The PDK used here is ASAP7 with modified .lib files: the timing, capacitance and power values were changed, while the .lef, .gds and wire RC files are unchanged. All results below are for the modified .lib, and differ from what the original PDK gives.

`config.mk`:
```
export PLATFORM = asap7
export DESIGN_NAME = mem_stage
export DESIGN_NICKNAME = d
export VERILOG_FILES = /design/src/rtl/mem_stage_pkg.sv /design/src/rtl/mem_stage.sv
export SDC_FILE = /design/constraint.sdc
export NUM_CORES = 1
export LEC_CHECK = 0
export ABC_AREA = 0
export BC_NLDM_LIB_FILES = /design/modified/asap7sc7p5t_AO_RVT_FF_nldm_211120.lib /design/modified/asap7sc7p5t_INVBUF_RVT_FF_nldm_220122.lib /design/modified/asap7sc7p5t_OA_RVT_FF_nldm_211120.lib /design/modified/asap7sc7p5t_SIMPLE_RVT_FF_nldm_211120.lib /design/modified/asap7sc7p5t_SEQ_RVT_FF_nldm_220123.lib
export BUFFER_PORTS_ARGS = -buffer_cell BUFx2_ASAP7_75t_R
export CORE_MARGIN = 1
export CORE_UTILIZATION = 44
export CORNER = BC
export DETAILED_ROUTE_END_ITERATION = 12
export HOLD_SLACK_MARGIN = 12.0
export PLACE_DENSITY = 0.71
export RECOVER_POWER = 25
export SLEW_MARGIN = 0
export SYNTH_ARGS = -nofsm -noshare
export SYNTH_HDL_FRONTEND = slang
export SYNTH_SLANG_ARGS = --single-unit
```
`constraint.sdc`:
```
# times in ps, capacitances in fF
create_clock -name clk -period 220 [get_ports clk]
set_input_delay 33 -clock clk [delete_from_list [all_inputs] [get_ports clk]]
set_output_delay 33 -clock clk [all_outputs]
set_load 1 [all_outputs]
```
`src/rtl/mem_stage_pkg.sv`:
```
// Shared types for the MEM pipeline stage: EX/MEM entry, writeback entry,
// memory op encoding and the stage FSM states.
package mem_stage_pkg;

    typedef logic [31:0] u32_t;
    typedef logic [3:0]  wrstb_t;
    typedef logic [4:0]  reg_addr_t;

    // 2'b11 is reserved and passes straight through like NONE
    typedef enum logic [1:0] {
        MEM_NONE  = 2'b00,
        MEM_LOAD  = 2'b01,
        MEM_STORE = 2'b10,
        MEM_RSVD  = 2'b11
    } mem_op_e;

    typedef struct packed {
        reg_addr_t rd_addr;
        u32_t      rd_data;
        mem_op_e   mem_op;
        u32_t      mem_data;
    } mem_params_t;

    typedef struct packed {
        reg_addr_t rd_addr;
        u32_t      rd_data;
    } wb_params_t;

    typedef enum logic {
        IDLE = 1'b0,
        BUS  = 1'b1
    } mem_state_e;

    localparam wrstb_t WRSTB_WORD = 4'hF;

    // Word-only bus: low address bits are dropped without complaint
    function automatic u32_t word_addr(input u32_t a);
        return {a[31:2], 2'b00};
    endfunction

endpackage

```
`src/rtl/mem_stage.sv`:
```
// MEM stage: pass-through ops in 1 cycle, load/store in 2+N cycles (N bus waits).
// Backpressure: in_ready low for the whole bus access; bus_* held until bus_ack.
module mem_stage
    import mem_stage_pkg::*;
(
    input  logic        clk,
    input  logic        rst_n,
    input  logic        in_valid,
    input  mem_params_t in_params,
    output logic        in_ready,
    output logic        bus_req,
    output u32_t        bus_addr,
    output logic        bus_we,
    output wrstb_t      bus_wrstb,
    output u32_t        bus_wdata,
    input  logic        bus_ack,
    input  u32_t        bus_rdata,
    output logic        out_valid,
    output wb_params_t  out_params
);

    mem_state_e state;
    mem_state_e state_nxt;
    reg_addr_t  cap_rd_addr;
    logic       is_mem;

    assign is_mem   = (in_params.mem_op == MEM_LOAD) || (in_params.mem_op == MEM_STORE);
    assign in_ready = (state == IDLE);

    always_comb begin
        state_nxt = state;
        case (state)
            IDLE:    if (in_valid && is_mem) state_nxt = BUS;
            BUS:     if (bus_ack)            state_nxt = IDLE;
            default: state_nxt = IDLE;
        endcase
    end

    always_ff @(posedge clk or negedge rst_n) begin
        if (!rst_n) state <= IDLE;
        else        state <= state_nxt;
    end

    always_ff @(posedge clk or negedge rst_n) begin
        if (!rst_n) begin
            bus_req     <= 1'b0;
            bus_addr    <= '0;
            bus_we      <= 1'b0;
            bus_wrstb   <= '0;
            bus_wdata   <= '0;
            cap_rd_addr <= '0;
            out_valid   <= 1'b0;
            out_params  <= '0;
        end else begin
            out_valid <= 1'b0;
            if (state == IDLE && in_valid) begin
                if (is_mem) begin
                    bus_req     <= 1'b1;
                    bus_addr    <= word_addr(in_params.rd_data);
                    bus_we      <= (in_params.mem_op == MEM_STORE);
                    bus_wrstb   <= (in_params.mem_op == MEM_STORE) ? WRSTB_WORD : '0;
                    bus_wdata   <= in_params.mem_data;
                    cap_rd_addr <= in_params.rd_addr;
                end else begin
                    out_valid          <= 1'b1;
                    out_params.rd_addr <= in_params.rd_addr;
                    out_params.rd_data <= in_params.rd_data;
                end
            end else if (state == BUS && bus_ack) begin
                bus_req   <= 1'b0;
                bus_we    <= 1'b0;
                bus_wrstb <= '0;
                out_valid <= 1'b1;
                // Stores retire with a null writeback so WB never touches the regfile
                if (bus_we) begin
                    out_params <= '0;
                end else begin
                    out_params.rd_addr <= cap_rd_addr;
                    out_params.rd_data <= bus_rdata;
                end
            end
        end
    end

endmodule

```
`asap7_excerpts/config.mk`:
```
# From asap7/config.mk (excerpt)
# A value set with ?= is a default, which the design's own settings replace.
export DONT_USE_CELLS          = *x1p*_ASAP7* *xp*_ASAP7*
export DONT_USE_CELLS          += SDF* ICG*
export IO_PLACER_H             ?= M4
export IO_PLACER_V             ?= M5
export MIN_ROUTING_LAYER       ?= M2
export MIN_CLK_ROUTING_LAYER   ?= M4
export MAX_ROUTING_LAYER       ?= M7
```
`asap7_excerpts/tech.lef`:
```
# From asap7/lef/asap7_tech_1x_201209.lef (excerpt)
LAYER M1
  TYPE ROUTING ;
  DIRECTION VERTICAL ;
  PITCH 0.036 ;
  WIDTH 0.018 ;
END M1
LAYER M2
  TYPE ROUTING ;
  DIRECTION HORIZONTAL ;
  WIDTH 0.018 ;
  PITCH 0.045 0.036 ;
END M2
LAYER M3
  TYPE ROUTING ;
  DIRECTION VERTICAL ;
  PITCH 0.036 ;
  WIDTH 0.018 ;
END M3
LAYER M4
  TYPE ROUTING ;
  DIRECTION HORIZONTAL ;
  PITCH 0.048 ;
  WIDTH 0.024 ;
END M4
LAYER M5
  TYPE ROUTING ;
  DIRECTION VERTICAL ;
  PITCH 0.048 ;
  WIDTH 0.024 ;
END M5
LAYER M6
  TYPE ROUTING ;
  DIRECTION HORIZONTAL ;
  PITCH 0.064 ;
  WIDTH 0.032 ;
END M6
LAYER M7
  TYPE ROUTING ;
  DIRECTION VERTICAL ;
  PITCH 0.064 ;
  WIDTH 0.032 ;
  TYPE ROUTING ;
  DIRECTION VERTICAL ;
END M7
# From asap7/lef/asap7sc7p5t_28_R_1x_220121a.lef (excerpt)
SITE asap7sc7p5t
  CLASS CORE ;
  SIZE 0.054 BY 0.270 ;
END asap7sc7p5t
```
`asap7_excerpts/setRC.tcl`:
```
# From asap7/setRC.tcl (excerpt)
# Resistance in kohm and capacitance in fF, per um of wire. Final timing uses extracted values instead.
set_layer_rc -layer M2 -resistance 4.62311E-02 -capacitance 1.84542E-01
set_layer_rc -layer M3 -resistance 3.63251E-02 -capacitance 1.53955E-01
set_layer_rc -layer M4 -resistance 2.03083E-02 -capacitance 1.89434E-01
set_layer_rc -layer M5 -resistance 1.93005E-02 -capacitance 1.71593E-01
set_layer_rc -layer M6 -resistance 1.18619E-02 -capacitance 1.76146E-01
set_layer_rc -layer M7 -resistance 1.25311E-02 -capacitance 1.47030E-01
set_wire_rc -signal -resistance 3.23151E-02 -capacitance 1.73323E-01
set_wire_rc -clock -resistance 5.13971E-02 -capacitance 1.44549E-01
```
`asap7_excerpts/modified/cells.lib`:
```
/* modified .lib: these are not the original PDK's values */
/* Excerpt of the modified library that the flow read. It holds, for a selection of cell families,
   the type with the most total area after synthesis of run 1. It also covers part of the worst
   setup path after layout of run 1. Delay tables are given for some arcs of that path, cut to the
   rows and columns near its slews and loads. Further tables are examples, with their first few
   index points only. All files have the units and conditions of the first. Everything else is left
   out. */
/* /design/modified/asap7sc7p5t_AO_RVT_FF_nldm_211120.lib (modified) */
library (asap7sc7p5t_AO_RVT_FF_nldm_211120) {
  delay_model : table_lookup;
  capacitive_load_unit (1,ff);
  leakage_power_unit : "1pW";
  time_unit : "1ps";
  voltage_unit : "1V";
  input_threshold_pct_fall : 50;
  input_threshold_pct_rise : 50;
  nom_voltage : 0.77;
  output_threshold_pct_fall : 50;
  output_threshold_pct_rise : 50;
  slew_lower_threshold_pct_fall : 10;
  slew_lower_threshold_pct_rise : 10;
  slew_upper_threshold_pct_fall : 90;
  slew_upper_threshold_pct_rise : 90;
  lu_table_template (delay_template_7x7_x1) {
    variable_1 : input_net_transition;
    variable_2 : total_output_net_capacitance;
  }
  power_lut_template (power_template_7x7_x1) {
    variable_1 : input_transition_time;
    variable_2 : total_output_net_capacitance;
  }
  cell (AO21x1_ASAP7_75t_R) {
    area : 0.08748;
    leakage_power () {
      value : 40.1874;
    }
    pin (Y) {
      direction : output;
      function : "(A1 * A2) + (B)";
      max_capacitance : 46.08;
      timing () {
        related_pin : "A1";
        timing_sense : positive_unate;
        timing_type : combinational;
        cell_rise (delay_template_7x7_x1) {
          index_1 ("5, 10");
          index_2 ("0.72, 1.44");
          values ( \
            "11.4441, 13.5553", \
            "12.259, 14.3736" \
          );
        }
      }
      internal_power () {
        related_pin : "B";
        when : "(!A1 * !A2)";
        rise_power (power_template_7x7_x1) {
          index_1 ("5, 10");
          index_2 ("0.72, 1.44, 2.88");
          values ( \
            "0.150721, 0.157812, 0.163961", \
            "0.143484, 0.149319, 0.155683" \
          );
        }
      }
    }
    pin (A1) {
      direction : input;
      capacitance : 0.713009;
    }
    pin (A2) {
      direction : input;
      capacitance : 0.729299;
    }
    pin (B) {
      direction : input;
      capacitance : 0.729632;
    }
  }
}
/* /design/modified/asap7sc7p5t_INVBUF_RVT_FF_nldm_220122.lib (modified) */
library (asap7sc7p5t_INVBUF_RVT_FF_nldm_211120) {
  lu_table_template (delay_template_7x7_x1) {
    variable_1 : input_net_transition;
    variable_2 : total_output_net_capacitance;
  }
  cell (BUFx2_ASAP7_75t_R) {
    area : 0.0729;
    leakage_power () {
      value : 54.7965;
    }
    pin (Y) {
      direction : output;
      function : "A";
      max_capacitance : 92.16;
      timing () {
        related_pin : "A";
        timing_sense : positive_unate;
        timing_type : combinational;
        cell_fall (delay_template_7x7_x1) {
          index_1 ("40, 80, 160");
          index_2 ("1.44, 2.88, 5.76");
          values ( \
            "23.1422, 25.5159, 29.4732", \
            "29.8294, 32.3886, 36.4548", \
            "39.0922, 41.9236, 46.3587" \
          );
        }
      }
    }
    pin (A) {
      direction : input;
      capacitance : 0.773236;
    }
  }
  cell (INVx1_ASAP7_75t_R) {
    area : 0.04374;
    leakage_power () {
      value : 20.5482;
    }
    pin (Y) {
      direction : output;
      function : "!A";
      max_capacitance : 46.08;
      timing () {
        related_pin : "A";
        timing_sense : negative_unate;
        timing_type : combinational;
        cell_fall (delay_template_7x7_x1) {
          index_1 ("40, 80, 160");
          index_2 ("2.88, 5.76");
          values ( \
            "16.451, 23.9799", \
            "21.1385, 31.3517", \
            "26.9834, 40.3425" \
          );
        }
      }
    }
    pin (A) {
      direction : input;
      capacitance : 0.875156;
    }
  }
}
/* /design/modified/asap7sc7p5t_OA_RVT_FF_nldm_211120.lib (modified) */
library (asap7sc7p5t_OA_RVT_FF_nldm_211120) {
  lu_table_template (delay_template_7x7_x1) {
    variable_1 : input_net_transition;
    variable_2 : total_output_net_capacitance;
  }
  cell (OA211x2_ASAP7_75t_R) {
    area : 0.11664;
    leakage_power () {
      value : 54.935;
    }
    pin (Y) {
      direction : output;
      function : "(A1 * B * C) + (A2 * B * C)";
      max_capacitance : 92.16;
      timing () {
        related_pin : "A1";
        timing_sense : positive_unate;
        timing_type : combinational;
        cell_rise (delay_template_7x7_x1) {
          index_1 ("5, 10, 20");
          index_2 ("1.44, 2.88");
          values ( \
            "17.4231, 20.0191", \
            "18.7008, 21.2108", \
            "21.1609, 23.7317" \
          );
        }
      }
    }
    pin (A1) {
      direction : input;
      capacitance : 0.508696;
    }
    pin (A2) {
      direction : input;
      capacitance : 0.536194;
    }
    pin (B) {
      direction : input;
      capacitance : 0.410796;
    }
    pin (C) {
      direction : input;
      capacitance : 0.420425;
    }
  }
}
/* /design/modified/asap7sc7p5t_SIMPLE_RVT_FF_nldm_211120.lib (modified) */
library (asap7sc7p5t_SIMPLE_RVT_FF_nldm_250407) {
  lu_table_template (delay_template_7x7) {
    variable_1 : input_net_transition;
    variable_2 : total_output_net_capacitance;
  }
  power_lut_template (power_template_7x7) {
    variable_1 : input_transition_time;
    variable_2 : total_output_net_capacitance;
  }
  cell (AND3x1_ASAP7_75t_R) {
    area : 0.08748;
    cell_leakage_power : 28.3722;
    leakage_power () {
      value : 28.3722;
    }
    pin (Y) {
      direction : output;
      function : "(A * B * C)";
      max_capacitance : 46.08;
      timing () {
        related_pin : "A";
        timing_sense : positive_unate;
        timing_type : combinational;
        cell_rise (delay_template_7x7) {
          index_1 ("5, 10, 20");
          index_2 ("0.72, 1.44, 2.88");
          values ( \
            "14.1103, 16.4036, 20.3195", \
            "15.2352, 17.5157, 21.4255", \
            "17.465, 19.7575, 23.6797" \
          );
        }
      }
      internal_power () {
        related_pin : "C";
        rise_power (power_template_7x7) {
          index_1 ("5, 10");
          index_2 ("0.72, 1.44, 2.88");
          values ( \
            "0.43455, 0.446351, 0.460591", \
            "0.421736, 0.43341, 0.447695" \
          );
        }
      }
    }
    pin (A) {
      direction : input;
      capacitance : 0.594523;
    }
    pin (B) {
      direction : input;
      capacitance : 0.557327;
    }
    pin (C) {
      direction : input;
      capacitance : 0.587329;
    }
  }
  cell (NAND2x2_ASAP7_75t_R) {
    area : 0.1458;
    cell_leakage_power : 62.8002;
    leakage_power () {
      value : 62.8002;
    }
    pin (Y) {
      direction : output;
      function : "(!A) + (!B)";
      max_capacitance : 92.16;
      timing () {
        related_pin : "A";
        timing_sense : negative_unate;
        timing_type : combinational;
        cell_rise (delay_template_7x7) {
          index_1 ("5, 10");
          index_2 ("1.44, 2.88, 5.76");
          values ( \
            "8.54948, 10.7891, 15.1363", \
            "10.377, 12.6301, 17.0051" \
          );
        }
      }
    }
    pin (A) {
      direction : input;
      capacitance : 2.12008;
    }
    pin (B) {
      direction : input;
      capacitance : 2.24398;
    }
  }
  cell (OR3x1_ASAP7_75t_R) {
    area : 0.08748;
    cell_leakage_power : 64.0699;
    leakage_power () {
      value : 64.0699;
    }
    pin (Y) {
      direction : output;
      function : "(A) + (B) + (C)";
      max_capacitance : 46.08;
      timing () {
        related_pin : "A";
        timing_sense : positive_unate;
        timing_type : combinational;
        cell_rise (delay_template_7x7) {
          index_1 ("5, 10");
          index_2 ("0.72, 1.44, 2.88");
          values ( \
            "9.18669, 11.1008, 14.6885", \
            "10.4808, 12.3974, 15.992" \
          );
        }
      }
    }
    pin (A) {
      direction : input;
      capacitance : 0.614473;
    }
    pin (B) {
      direction : input;
      capacitance : 0.576396;
    }
    pin (C) {
      direction : input;
      capacitance : 0.607492;
    }
  }
  cell (TIEHIx1_ASAP7_75t_R) {
    area : 0.04374;
    cell_leakage_power : 0.648635;
    leakage_power () {
      value : 0.648635;
    }
    pin (H) {
      direction : output;
      function : "1";
    }
  }
  cell (XNOR2x2_ASAP7_75t_R) {
    area : 0.16038;
    cell_leakage_power : 72.5516;
    leakage_power () {
      value : 72.5516;
    }
    pin (Y) {
      direction : output;
      function : "(A * B) + (!A * !B)";
      max_capacitance : 92.16;
      timing () {
        related_pin : "A";
        timing_sense : non_unate;
        timing_type : combinational;
        cell_rise (delay_template_7x7) {
          index_1 ("5, 10, 20");
          index_2 ("1.44, 2.88");
          values ( \
            "23.2235, 25.763", \
            "24.5176, 27.0631", \
            "26.7824, 29.3247" \
          );
        }
      }
    }
    pin (A) {
      direction : input;
      capacitance : 1.16882;
    }
    pin (B) {
      direction : input;
      capacitance : 1.09549;
    }
  }
}
/* /design/modified/asap7sc7p5t_SEQ_RVT_FF_nldm_220123.lib (modified) */
library (asap7sc7p5t_SEQ_RVT_FF_nldm_220123) {
  lu_table_template (delay_template_7x7) {
    variable_1 : input_net_transition;
    variable_2 : total_output_net_capacitance;
  }
  power_lut_template (passive_power_template_7x1) {
    variable_1 : input_transition_time;
  }
  cell (DFFASRHQNx1_ASAP7_75t_R) {
    area : 0.37908;
    leakage_power () {
      value : 112.496;
    }
    pin (QN) {
      direction : output;
      function : "IQN";
      max_capacitance : 46.08;
      timing () {
        related_pin : "CLK";
        timing_sense : non_unate;
        timing_type : rising_edge;
        cell_rise (delay_template_7x7) {
          index_1 ("10, 20, 40, 80");
          index_2 ("5.76, 11.52, 23.04, 46.08");
          values ( \
            "44.2822, 56.9872, 80.6398, 127.39", \
            "46.3695, 59.0697, 82.7226, 129.482", \
            "49.3937, 62.0888, 85.7564, 132.441", \
            "53.352, 66.0539, 89.6711, 136.485" \
          );
        }
      }
    }
    pin (CLK) {
      direction : input;
      capacitance : 0.503152;
      internal_power () {
        when : "(!D * !RESETN * !SETN * !QN)";
        rise_power (passive_power_template_7x1) {
          index_1 ("5, 10");
          values ( \
            "0.37464, 0.369219" \
          );
        }
      }
    }
    pin (D) {
      direction : input;
      capacitance : 0.623429;
    }
    pin (RESETN) {
      direction : input;
      capacitance : 0.802909;
    }
    pin (SETN) {
      direction : input;
      capacitance : 1.16446;
    }
    ff (IQN,IQNN) {
      clear : "!SETN";
      clocked_on : "CLK";
      next_state : "!D";
      preset : "!RESETN";
    }
  }
}
```
Results with the modified .lib:
### Use of the excerpt's cells after synthesis of run 1

Instances and area:

| library cell | number | area (um^2) |
|---|---|---|
| DFFASRHQNx1 | 108 | 40.941 |
| AO21x1 | 105 | 9.185 |
| AND3x1 | 102 | 8.923 |
| INVx1 | 110 | 4.811 |
| BUFx2 | 42 | 3.062 |
| NAND2x2 | 2 | 0.292 |
| OA211x2 | 2 | 0.233 |
| OR3x1 | 2 | 0.175 |
| XNOR2x2 | 1 | 0.160 |
| TIEHIx1 | 1 | 0.044 |
| types not in the excerpt (15) | 137 | 18.356 |
| all cells | 612 | 86.182 |

### Slew, load and delay along the final worst setup path of run 1

Extracted parasitics: loads include the wires, and delays are computed at the effective capacitance, not at the whole load.

| start of the path | value |
|---|---|
| kind | reg-to-output |
| launch clock arrival | 51.0 ps |

Arcs:

| library cell | pins | transitions | wire delay to the input (ps) | slew at the input (ps) | fanout | load capacitance (fF) | cell delay (ps) |
|---|---|---|---|---|---|---|---|
| DFFASRHQNx1 | CLK->QN | rise->rise | 0.0 | 22.1 | 18 | 15.42 | 65.2 |
| INVx1 | A->Y | rise->fall | 1.8 | 81.4 | 7 | 5.75 | 30.8 |
| BUFx2 | A->Y | fall->fall | 1.3 | 41.6 | 1 | 1.46 | 23.4 |

| end of the path | value |
|---|---|
| data arrival time | 173.7 ps |
| required time | 187.0 ps |
| path slack | 13.3 ps |

Results with the modified .lib:
==> results of run 1 <==
[report_power, final]
part	leakage, uW	switching [uW]	internal [uW]	total (uW)
logic	0.0211	603	595	1200
clock network	0.000849	254	124	377
registers	0.00721	142	1060	1200
[routing by layer]
metal | vias to the layer above | track usage (%) | wire length [um]
M6 | 0 | 0 | 0
M5 | 0 | 4.269 | 124
M3 | 546 | 20.31 | 1036
M2 | 3958 | 24.07 | 841
M1 | 2735 | - | -
M7 | - | 0 | 0
M4 | 112 | 3.780 | 240
[metrics by stage]
step / total power, uW / cell area, um2 / hold WS, ps / utilization (%) / cells
3_5_place_dp: 2384 / 106.3 / 39.71 / 55.43 / 994
4_1_cts: 2778 / 116.1 / 12.08 / 60.50 / 1119
5_1_grt: 2869 / 116.2 / 11.84 / 60.59 / 1124
2_1_floorplan: 2060 / 90.91 / 19.98 / - / 720
3_3_place_gp: 2376 / 106.3 / 39.91 / 55.43 / 994
6_report: 2775 / 116.2 / 13.38 / 60.59 / 1124
[logic make-up after synthesis]
| group | count (synthesis) |
|---|---|
| XOR/XNOR | 2 |
| AND/OR/NAND/NOR | 141 |
| flip-flops | 108 |
| AO/OA/AOI/OAI | 185 |
| buffers and inverters | 174 |
| other | 2 |
[synthesized netlist by cell type (all sizes together)]
| library cell | count |
|---|---|
| OR3 | 2 |
| NAND2 | 3 |
| OA21 | 2 |
| AOI221 | 37 |
| AND2 | 34 |
| AND3 | 102 |
| TIELO | 1 |
| AO22 | 1 |
| AO31 | 5 |
| DFFASRHQN | 108 |
| BUF | 63 |
| XNOR2 | 1 |
| AO21 | 137 |
| XOR2 | 1 |
| TIEHI | 1 |
| OA211 | 2 |
| OAI21 | 1 |
| INV | 111 |
[timing repair]
action                                 4_1_cts  5_1_grt
endpoints found under the hold margin       97        5
setup buffers                                0        0
hold buffers                               110        5
[area by class of cell]
cell class                 count  share of cell area [%]
clock buffer                  14                   1.392
clock inverter                 1                 0.07525
inverter                     111                   4.202
multi-input combinational    328                   29.85
sequential                   108                   35.22
tap                          102                   2.559
tie                          110                   4.139
timing repair buffer         350                   22.56
[cell usage in the layout, fill, tap and decap left out, drive strengths merged]
cell / Yosys / routed
OAI21: 1 / 1
OA21: 2 / 2
AND2: 34 / 34
OR3: 2 / 2
NAND2: 3 / 3
AO22: 1 / 1
TIEHI: 1 / 108
AND3: 102 / 102
BUF: 63 / 364
OA211: 2 / 2
DFFASRHQN: 108 / 108
AOI221: 37 / 37
TIELO: 1 / 2
INV: 111 / 112
XNOR2: 1 / 1
AO21: 137 / 137
AO31: 5 / 5
XOR2: 1 / 1
[flip-flops by register name, summed over array words and instances (netlist names)]
| signal | count |
|---|---|
| out_valid | 1 |
| state | 1 |
| out_params | 37 |
| cap_rd_addr | 5 |
| bus_addr | 30 |
| bus_wrstb | 1 |
| bus_wdata | 32 |
| bus_req | 1 |
[final timing paths]
check | from | endpoint | slack, ps | cells after the start
max | bus_wrstb[2] | bus_wrstb[0] | 13 | 2
min | rst_n | bus_addr[11] | 13 | 2
max reg2reg | state | bus_addr[26] | 44 | 4
min reg2reg | bus_req | bus_req | 40 | 2
max in group asynchronous | rst_n | bus_wrstb[2] | 112 | 3
min in group clk | in_params[54] | bus_addr[20] | 15 | 4
[worst max-delay path: stages, from the launching register on]
cell,delay [ps]
DFFASRHQNx1,65
INVx1,31
BUFx2,23
==> flow_metrics.py, run 1 <==
metrics = {
    "run_status": {
        "status": "finished, final reports clean",
    },
    "synth": {
        "synth_comb_area_leader": "compound AO/OA/AOI/OAI gates",
        "synth_fa_ha_area_share_pct": 0,
        "synth.distinct_cells": 25,
        "synth_area_leaders": "DFFASRHQNx1 48%, AO21x1 11%, AND3x1 10%",
        "syn_area_um2": 86.18,
        "netlist.area_leader.share_pct": 47.50,
        "syn_avg_cell_area_um2": 0.1408,
        "yosysTopAreaCell": "DFFASRHQNx1",
        "synthCells": 612,
        "synthXorXnorAreaFrac_pct": 0.3722,
        "synth_seq_cells": 108,
        "yosys_warnings": 1,
        "synth_seq_area_share_pct": 47.50,
        "synthSimpleGateAreaFrac_pct": 14.52,
        "synth_compound_area_share_pct": 25.38,
    },
    "grt": {
        "grt_start_max_net_pins": 54,
        "grt_util_all_layers_pct": 10.63,
        "grt.overflow.total": 0,
        "grt_pass1_vias": 7010,
        "grt_pass1_wl_um": 3570,
    },
    "floorplan": {
        "coreArea_um2": 191.8,
        "die-area_um2": 255.8,
        "fp.dieH_um": 16.00,
        "initial_utilization_pct": 44.92,
        "rows": 51,
        "die_w_um": 16.00,
        "io_pins": 216,
    },
    "timing": {
        "worst-slew-pin-transition_ps": 116.2,
        "setup_viol": 0,
        "relSlewSlack_pct": 63.70,
        "timing.final.ws_setup_ps": 13.33,
        "period_minus_slack_ps": 206.7,
        "hold_violations": 0,
        "fin_crit_sh_pct": 93.94,
        "skew_ps": 2.960,
        "timing.fmax_mhz": 4839,
        "rsz0062_at_grt": "no",
        "finalMaxSlewViolations": 0,
        "tns_ps": 0,
    },
    "cts": {
        "clkSlewWorstSetupHoldPaths_ps": 22,
        "ctsResizeCount": 0,
        "cts_made_buffers": 9,
        "cts_tree": "done",
        "cts-root-buf": "BUFx4",
        "cts.sinks": 108,
        "clock_path_buffers": 2,
        "ctsHtreeMaxLevel": 3,
        "clk_latency_ps": 52,
    },
    "cells_and_area": {
        "fillCellCount": 1033,
        "multi_input_area_um2": 34.70,
        "layout.nets": 1125,
        "regArea_um2": 40.94,
        "area_growth_pct": 34.88,
        "antenna_cells": 0,
        "drive_gt1_share_pct": 43.64,
    },
    "detailed_routing": {
        "wl_um": 2243,
        "drc": 0,
        "dr.pass1.iters": 3,
        "initialDrtViolationCount": 165,
        "wire_per_inst_um": 1.996,
        "antenna_left": 0,
        "via_count": 7351,
        "viasPerCell": 6.540,
    },
    "critical_path": {
        "required_ps": 187,
        "critPathArrivalTime_ps": 174,
        "endpoint_kind": "output pin",
        "crit_path_start_kind": "flip-flop",
        "critPathKind": "flip-flop to output pin",
        "crit_fanout": 18,
    },
    "power_and_ir_drop": {
        "p_per_area_nw_per_um2": 23870,
        "leakagePower_uw": 0.02914,
        "vdd_drop_max_mv": 5.604,
    },
    "min_path": {
        "hold_class": "input pin to asynchronous set/reset pin",
    },
    "placed_design": {
        "gp_congestion": 0.5587,
        "dpl.hpwl_um": 1500,
        "io_buffers": 213,
        "pre_cts_slack_ps": 33.67,
    },
    "job": {
        "drv_cap": 0,
    },
}
Power figures use the tool's default switching activity.
==> inputs of run 2 (changes only) <==
--- a/config.mk
+++ b/config.mk
@@ -8,12 +8,14 @@
 export ABC_AREA = 0
 export BC_NLDM_LIB_FILES = /design/modified/asap7sc7p5t_AO_RVT_FF_nldm_211120.lib /design/modified/asap7sc7p5t_INVBUF_RVT_FF_nldm_220122.lib /design/modified/asap7sc7p5t_OA_RVT_FF_nldm_211120.lib /design/modified/asap7sc7p5t_SIMPLE_RVT_FF_nldm_211120.lib /design/modified/asap7sc7p5t_SEQ_RVT_FF_nldm_220123.lib
 export BUFFER_PORTS_ARGS = -buffer_cell BUFx2_ASAP7_75t_R
+export CELL_PAD_IN_SITES_DETAIL_PLACEMENT = 0
+export CELL_PAD_IN_SITES_GLOBAL_PLACEMENT = 1
 export CORE_MARGIN = 1
 export CORE_UTILIZATION = 44
 export CORNER = BC
 export DETAILED_ROUTE_END_ITERATION = 12
 export HOLD_SLACK_MARGIN = 12.0
-export PLACE_DENSITY = 0.71
+export PLACE_DENSITY_LB_ADDON = 0.3
 export RECOVER_POWER = 25
 export SLEW_MARGIN = 0
 export SYNTH_ARGS = -nofsm -noshare
Results with the modified .lib:
==> run 2 against run 1 <==
Sequential power barely moved. Sequential cell count did not move. Wire length fell by 0.58%. Sequential share of layout area fell by 0.34 points. Maximum frequency rose by 6.5%. Global-route usage fell by 0.18 points. Clock power rose by 15%.
==> flow_metrics.py, run 2 (same netlist as run 1, synthesis figures left out) <==
metrics = {
    "run_status": {
        "status": "finished, final reports clean",
    },
    "timing": {
        "fin_crit_sh_pct": 88.23,
        "relSlewSlack_pct": 55.01,
        "timing.final.ws_setup_ps": 25.90,
        "finalMaxSlewViolations": 0,
        "timing.fmax_mhz": 5152,
        "tns_ps": 0,
        "rsz0062_at_grt": "no",
        "period_minus_slack_ps": 194.1,
        "hold_violations": 0,
        "setup_viol": 0,
        "holdWs_ps": 14.16,
        "skew_ps": 3.088,
        "worst-slew-pin-transition_ps": 144.0,
    },
    "grt": {
        "grt_pass1_vias": 7117,
        "grt_util_all_layers_pct": 10.45,
        "grt_start_max_net_pins": 75,
        "grt_pass1_wl_um": 3512,
        "grt.overflow.total": 0,
    },
    "min_path": {
        "whs_endpoint": "bus_addr[29]",
        "hold_class": "input pin to flip-flop",
        "hp-start": "in_params[63]",
        "whs_path_depth": 4,
    },
    "power_and_ir_drop": {
        "leakagePower_uw": 0.02964,
        "p_per_area_nw_per_um2": 24180,
        "vdd_drop_max_mv": 5.910,
    },
    "critical_path": {
        "critPathKind": "flip-flop to output pin",
        "endpoint_kind": "output pin",
        "required_ps": 187,
        "slowest_stage": "DFFASRHQNx1",
        "crit_chain": "INVx1 -> BUFx2",
        "cp_slowest_stage_delay_ps": 57,
        "rr_endpoint": "out_params[31]",
        "reg2reg_slack_ps": 35,
        "crit_fanout": 11,
        "r2r-start": "state",
        "critPathArrivalTime_ps": 161,
        "crit_path_start_kind": "flip-flop",
        "ff2ff_path_depth": 4,
    },
    "cts": {
        "cts.sinks": 108,
        "clk_latency_ps": 52,
        "clock_path_buffers": 2,
        "cts_made_buffers": 9,
        "cts_tree": "done",
        "clkSlewWorstSetupHoldPaths_ps": 24,
        "cts-root-buf": "BUFx4",
        "ctsHtreeMaxLevel": 3,
        "ctsResizeCount": 0,
    },
    "floorplan": {
        "die_w_um": 16.00,
        "coreArea_um2": 191.8,
        "initial_utilization_pct": 44.92,
        "fp.dieH_um": 16.00,
        "io_pins": 216,
        "rows": 51,
        "die-area_um2": 255.8,
    },
    "detailed_routing": {
        "wl_um": 2230,
        "drc": 0,
        "wire_per_inst_um": 1.968,
        "initialDrtViolationCount": 132,
        "viasPerCell": 6.439,
        "dr.pass1.iters": 4,
        "via_count": 7295,
        "antenna_left": 0,
    },
    "placed_design": {
        "placed_cells": 990,
        "io_buffers": 213,
        "dpl.hpwl_um": 1509,
        "pre_cts_slack_ps": 21.52,
        "gp_congestion": 0.5755,
    },
    "cells_and_area": {
        "final_common_cell": "BUFx2",
        "layout_common_cells": "342 x BUFx2, 110 x INVx1, 108 x DFFASRHQNx1, 108 x TIEHIx1, 105 x AO21x1",
        "largestRegisters": "out_params (37), bus_wdata (32), bus_addr (30)",
        "top_register": "out_params",
        "area_growth_pct": 36.19,
        "layout.cells.non_filler": 1133,
        "fin_util_pct": 61.18,
        "drive_gt1_share_pct": 44.13,
        "antenna_cells": 0,
        "largest_register_ffs": 37,
        "layout.nets": 1133,
    },
    "job": {
        "drv_cap": 0,
    },
}
## run 2: cell count changes in the layout (fill, tap and decap cells not counted), moves of 2 or more
cell,previous run,this run
BUFx6f,8,3
BUFx2,333,342
BUFx24,0,2
BUFx4f,2,0
BUFx3,9,12
## run 2: area by class of cell
type | count | area [um2]
clock inverters | 3 | 0.2624
repair buffers | 358 | 26.86
flip-flops and latches | 108 | 40.94
tie cells | 110 | 4.811
well taps | 102 | 2.974
inverters | 111 | 4.884
fillers | 1006 | 74.47
multi-input cells | 328 | 34.70
clock buffers | 13 | 1.939
## run 2: how the worst max path moves through the flow
stage                      start  slack (ps)  cells past startpoint             end
floorplan                  state          70                      6  out_params[16]
global placement        in_valid          23                      4  out_params[15]
detailed placement      in_valid          22                      4  out_params[20]
CTS                 bus_wrstb[2]           6                      2    bus_wrstb[2]
global route        bus_wrstb[2]          18                      2          bus_we
finish              bus_wrstb[2]          26                      2    bus_wrstb[1]
## run 2: worst max-delay path, delay by kind of cell (launching register included)
kind / cells / cell delay (ps)
buffers and inverters: 2 / 50
flip-flops: 1 / 57
## run 2: timing repair
| action | 4_1_cts | 5_1_grt |
|---|---|---|
| setup buffers | 0 | 1 |
| hold endpoints to repair | 96 | 13 |
| hold buffers | 113 | 13 |
| setup endpoints to repair | 0 | 5 |
## run 2: stage by stage
step | power (uW) | cell area [um2]
CTS | 2844 | 116.5
finish | 2838 | 117.4
floorplan | 2060 | 90.91
global route | 2939 | 117.4
detailed placement | 2387 | 106.1
global placement | 2375 | 106.1
## run 2: routing by layer
metal	track usage [%]	vias to the layer above	wire, um
M7	0	-	0
M6	0	0	0
M5	3.783	0	111
M4	3.236	122	222
M3	20.93	518	1079
M2	23.32	3903	816
M1	-	2752	-
## run 2: power breakdown
group / switching, uW / total [uW] / internal (uW)
registers: 139 / 1200 / 1060
logic: 609 / 1210 / 599
clock network: 266 / 434 / 168
total: 1010 / 2840 / 1820
==> inputs of run 3 (changes only) <==
--- a/config.mk
+++ b/config.mk
@@ -11,7 +11,7 @@
 export CELL_PAD_IN_SITES_DETAIL_PLACEMENT = 0
 export CELL_PAD_IN_SITES_GLOBAL_PLACEMENT = 1
 export CORE_MARGIN = 1
-export CORE_UTILIZATION = 44
+export CORE_UTILIZATION = 41
 export CORNER = BC
 export DETAILED_ROUTE_END_ITERATION = 12
 export HOLD_SLACK_MARGIN = 12.0
==> constraint.sdc (replaced) <==
# times in ps, capacitances in fF
create_clock -name clk -period 210 [get_ports clk]
set_input_delay 31.5 -clock clk [delete_from_list [all_inputs] [get_ports clk]]
set_output_delay 31.5 -clock clk [all_outputs]
set_load 1 [all_outputs]
Results with the modified .lib:
==> run 3 against run 2 <==
Clock power rose by 2%. Clock skew rose by 0.85 ps. Sequential cell count did not move. Combinational power rose by 5%. Register-to-register slack got worse by 9 ps. Sequential share of layout area fell by 0.46 points. Critical path type unchanged. Critical endpoint is now in_ready. Highest routed layer unchanged.
==> flow_metrics.py, run 3 (same netlist as run 1, synthesis figures left out) <==
metrics = {
    "run_status": {
        "status": "finished, final reports clean",
    },
    "critical_path": {
        "crit_fanout": 24,
        "critPathArrivalTime_ps": 170,
        "endpoint_kind": "output pin",
        "crit_path_start_kind": "flip-flop",
        "ff2ff_path_depth": 4,
        "cp-startpoint": "state",
        "rr_endpoint": "bus_addr[15]",
        "required_ps": 179,
        "critPathKind": "flip-flop to output pin",
        "r2r-start": "state",
        "reg2reg_slack_ps": 27,
    },
    "floorplan": {
        "rows": 53,
        "io_pins": 216,
        "fp.dieH_um": 16.50,
        "die-area_um2": 272.2,
        "coreArea_um2": 207.1,
        "die_w_um": 16.50,
        "initial_utilization_pct": 41.61,
    },
    "power_and_ir_drop": {
        "sequentialPowerShare_pct": 42.1,
        "swShare_pct": 35.62,
        "p_per_area_nw_per_um2": 24900,
        "power_frac_clock_pct": 14.9,
        "combPwrFrac_pct": 43.0,
        "switching_power_uw": 1055,
        "intPower_uw": 1906,
        "leakagePower_uw": 0.03012,
        "vdd_drop_max_mv": 6.182,
    },
    "detailed_routing": {
        "initialDrtViolationCount": 138,
        "wire_per_inst_um": 1.921,
        "wl_m4_um": 259,
        "antenna_left": 0,
        "drc": 0,
        "dr.pass1.iters": 4,
        "wl_um": 2230,
        "via_count": 7496,
        "route.m3.wl_um": 1026,
        "routed.top_layer": "M5",
        "m2_length_um": 837,
        "viasPerCell": 6.457,
    },
    "min_path": {
        "hold_class": "input pin to flip-flop",
        "hp-start": "bus_rdata[11]",
        "whs_path_depth": 4,
        "whs_endpoint": "out_params[11]",
    },
    "timing": {
        "finalMaxSlewViolations": 0,
        "rsz0062_at_grt": "no",
        "setup_viol": 0,
        "hold_violations": 0,
        "period_minus_slack_ps": 201.2,
        "skew_ps": 3.939,
        "fin_crit_sh_pct": 95.82,
        "tns_ps": 0,
        "worst-slew-pin-transition_ps": 214.2,
        "timing.fmax_mhz": 4970,
        "relSlewSlack_pct": 33.06,
    },
    "cts": {
        "ctsHtreeMaxLevel": 3,
        "ctsResizeCount": 0,
        "clkSlewWorstSetupHoldPaths_ps": 24,
        "clk_latency_ps": 52,
        "post-cts-setup-buffers": 0,
        "clock_path_buffers": 2,
        "cts-root-buf": "BUFx4",
        "cts_tree": "done",
        "cts.sinks": 108,
        "cts_made_buffers": 9,
        "cts_hold_buffers": 136,
    },
    "grt": {
        "grt_util_all_layers_pct": 9.897,
        "grt_start_max_net_pins": 68,
        "grt_pass1_wl_um": 3457,
        "grt_pass1_vias": 6964,
        "grt.overflow.total": 0,
    },
    "cells_and_area": {
        "fillCellCount": 1160,
        "area_growth_pct": 38.01,
        "multi_input_area_um2": 34.70,
        "largestRegisters": "out_params (37), bus_wdata (32), bus_addr (30)",
        "antenna_cells": 0,
        "layout.nets": 1157,
        "largest_register_ffs": 37,
        "final_area_um2": 118.9,
        "regArea_um2": 40.94,
        "drive_gt1_share_pct": 45.40,
        "layout_common_cells": "361 x BUFx2, 110 x INVx1, 108 x DFFASRHQNx1, 108 x TIEHIx1, 105 x AO21x1",
        "top_register": "out_params",
        "final_common_cell": "BUFx2",
    },
    "placed_design": {
        "io_buffers": 213,
        "dpl.hpwl_um": 1524,
        "postPlaceCellArea_um2": 106.3,
        "gp_congestion": 0.5560,
    },
    "job": {
        "drv_cap": 0,
    },
}
## run 3: area by class of cell
class,instances,share of cell area (%)
sequential,108,34.42
multi-input combinational,328,29.17
clock buffer,15,1.728
timing repair buffer,382,23.87
clock inverter,1,0.06129
inverter,111,4.106
tie,110,4.045
tap,106,2.599
## run 3: power groups by stage
stage | sequential [uW] | combinational, uW | clock [uW]
3_3_place_gp | 1270 | 1230 | 0
5_1_grt | 1260 | 1340 | 464
3_5_place_dp | 1270 | 1230 | 0
4_1_cts | 1240 | 1280 | 447
2_1_floorplan | 1250 | 906 | 0
6_report | 1250 | 1270 | 441
## run 3: metrics by stage
step | worst slack, ps | power, uW | hold slack (ps) | utilization, % | cells
detailed placement | 35.23 | 2498 | 39.69 | 51.34 | 999
global route | 2.070 | 3064 | 11.76 | 57.43 | 1161
global placement | 37.88 | 2492 | 39.45 | 51.34 | 999
floorplan | 60.38 | 2158 | 18.48 | - | 720
finish | 8.785 | 2961 | 13.87 | 57.43 | 1161
CTS | 8.084 | 2970 | 12.02 | 57.15 | 1151
## run 3: worst max path at each step
stage	endpoint	slack, ps	cells after the start
5_1_grt	in_ready	2	2
3_3_place_gp	bus_addr[15]	38	4
3_5_place_dp	bus_addr[15]	35	4
2_1_floorplan	out_params[16]	60	6
4_1_cts	in_ready	8	2
6_report	in_ready	9	2
## run 3: routing by layer
layer | vias to the layer above | global-route usage, %
M7 | - | 0
M6 | 0 | 0
M5 | 0 | 3.024
M4 | 126 | 3.943
M3 | 535 | 19.02
M2 | 4035 | 22.83
M1 | 2800 | -
## run 3: worst max-delay path, cell delays in order (launching register included)
cell         delay [ps]
DFFASRHQNx1          54
BUFx3                35
BUFx2                23
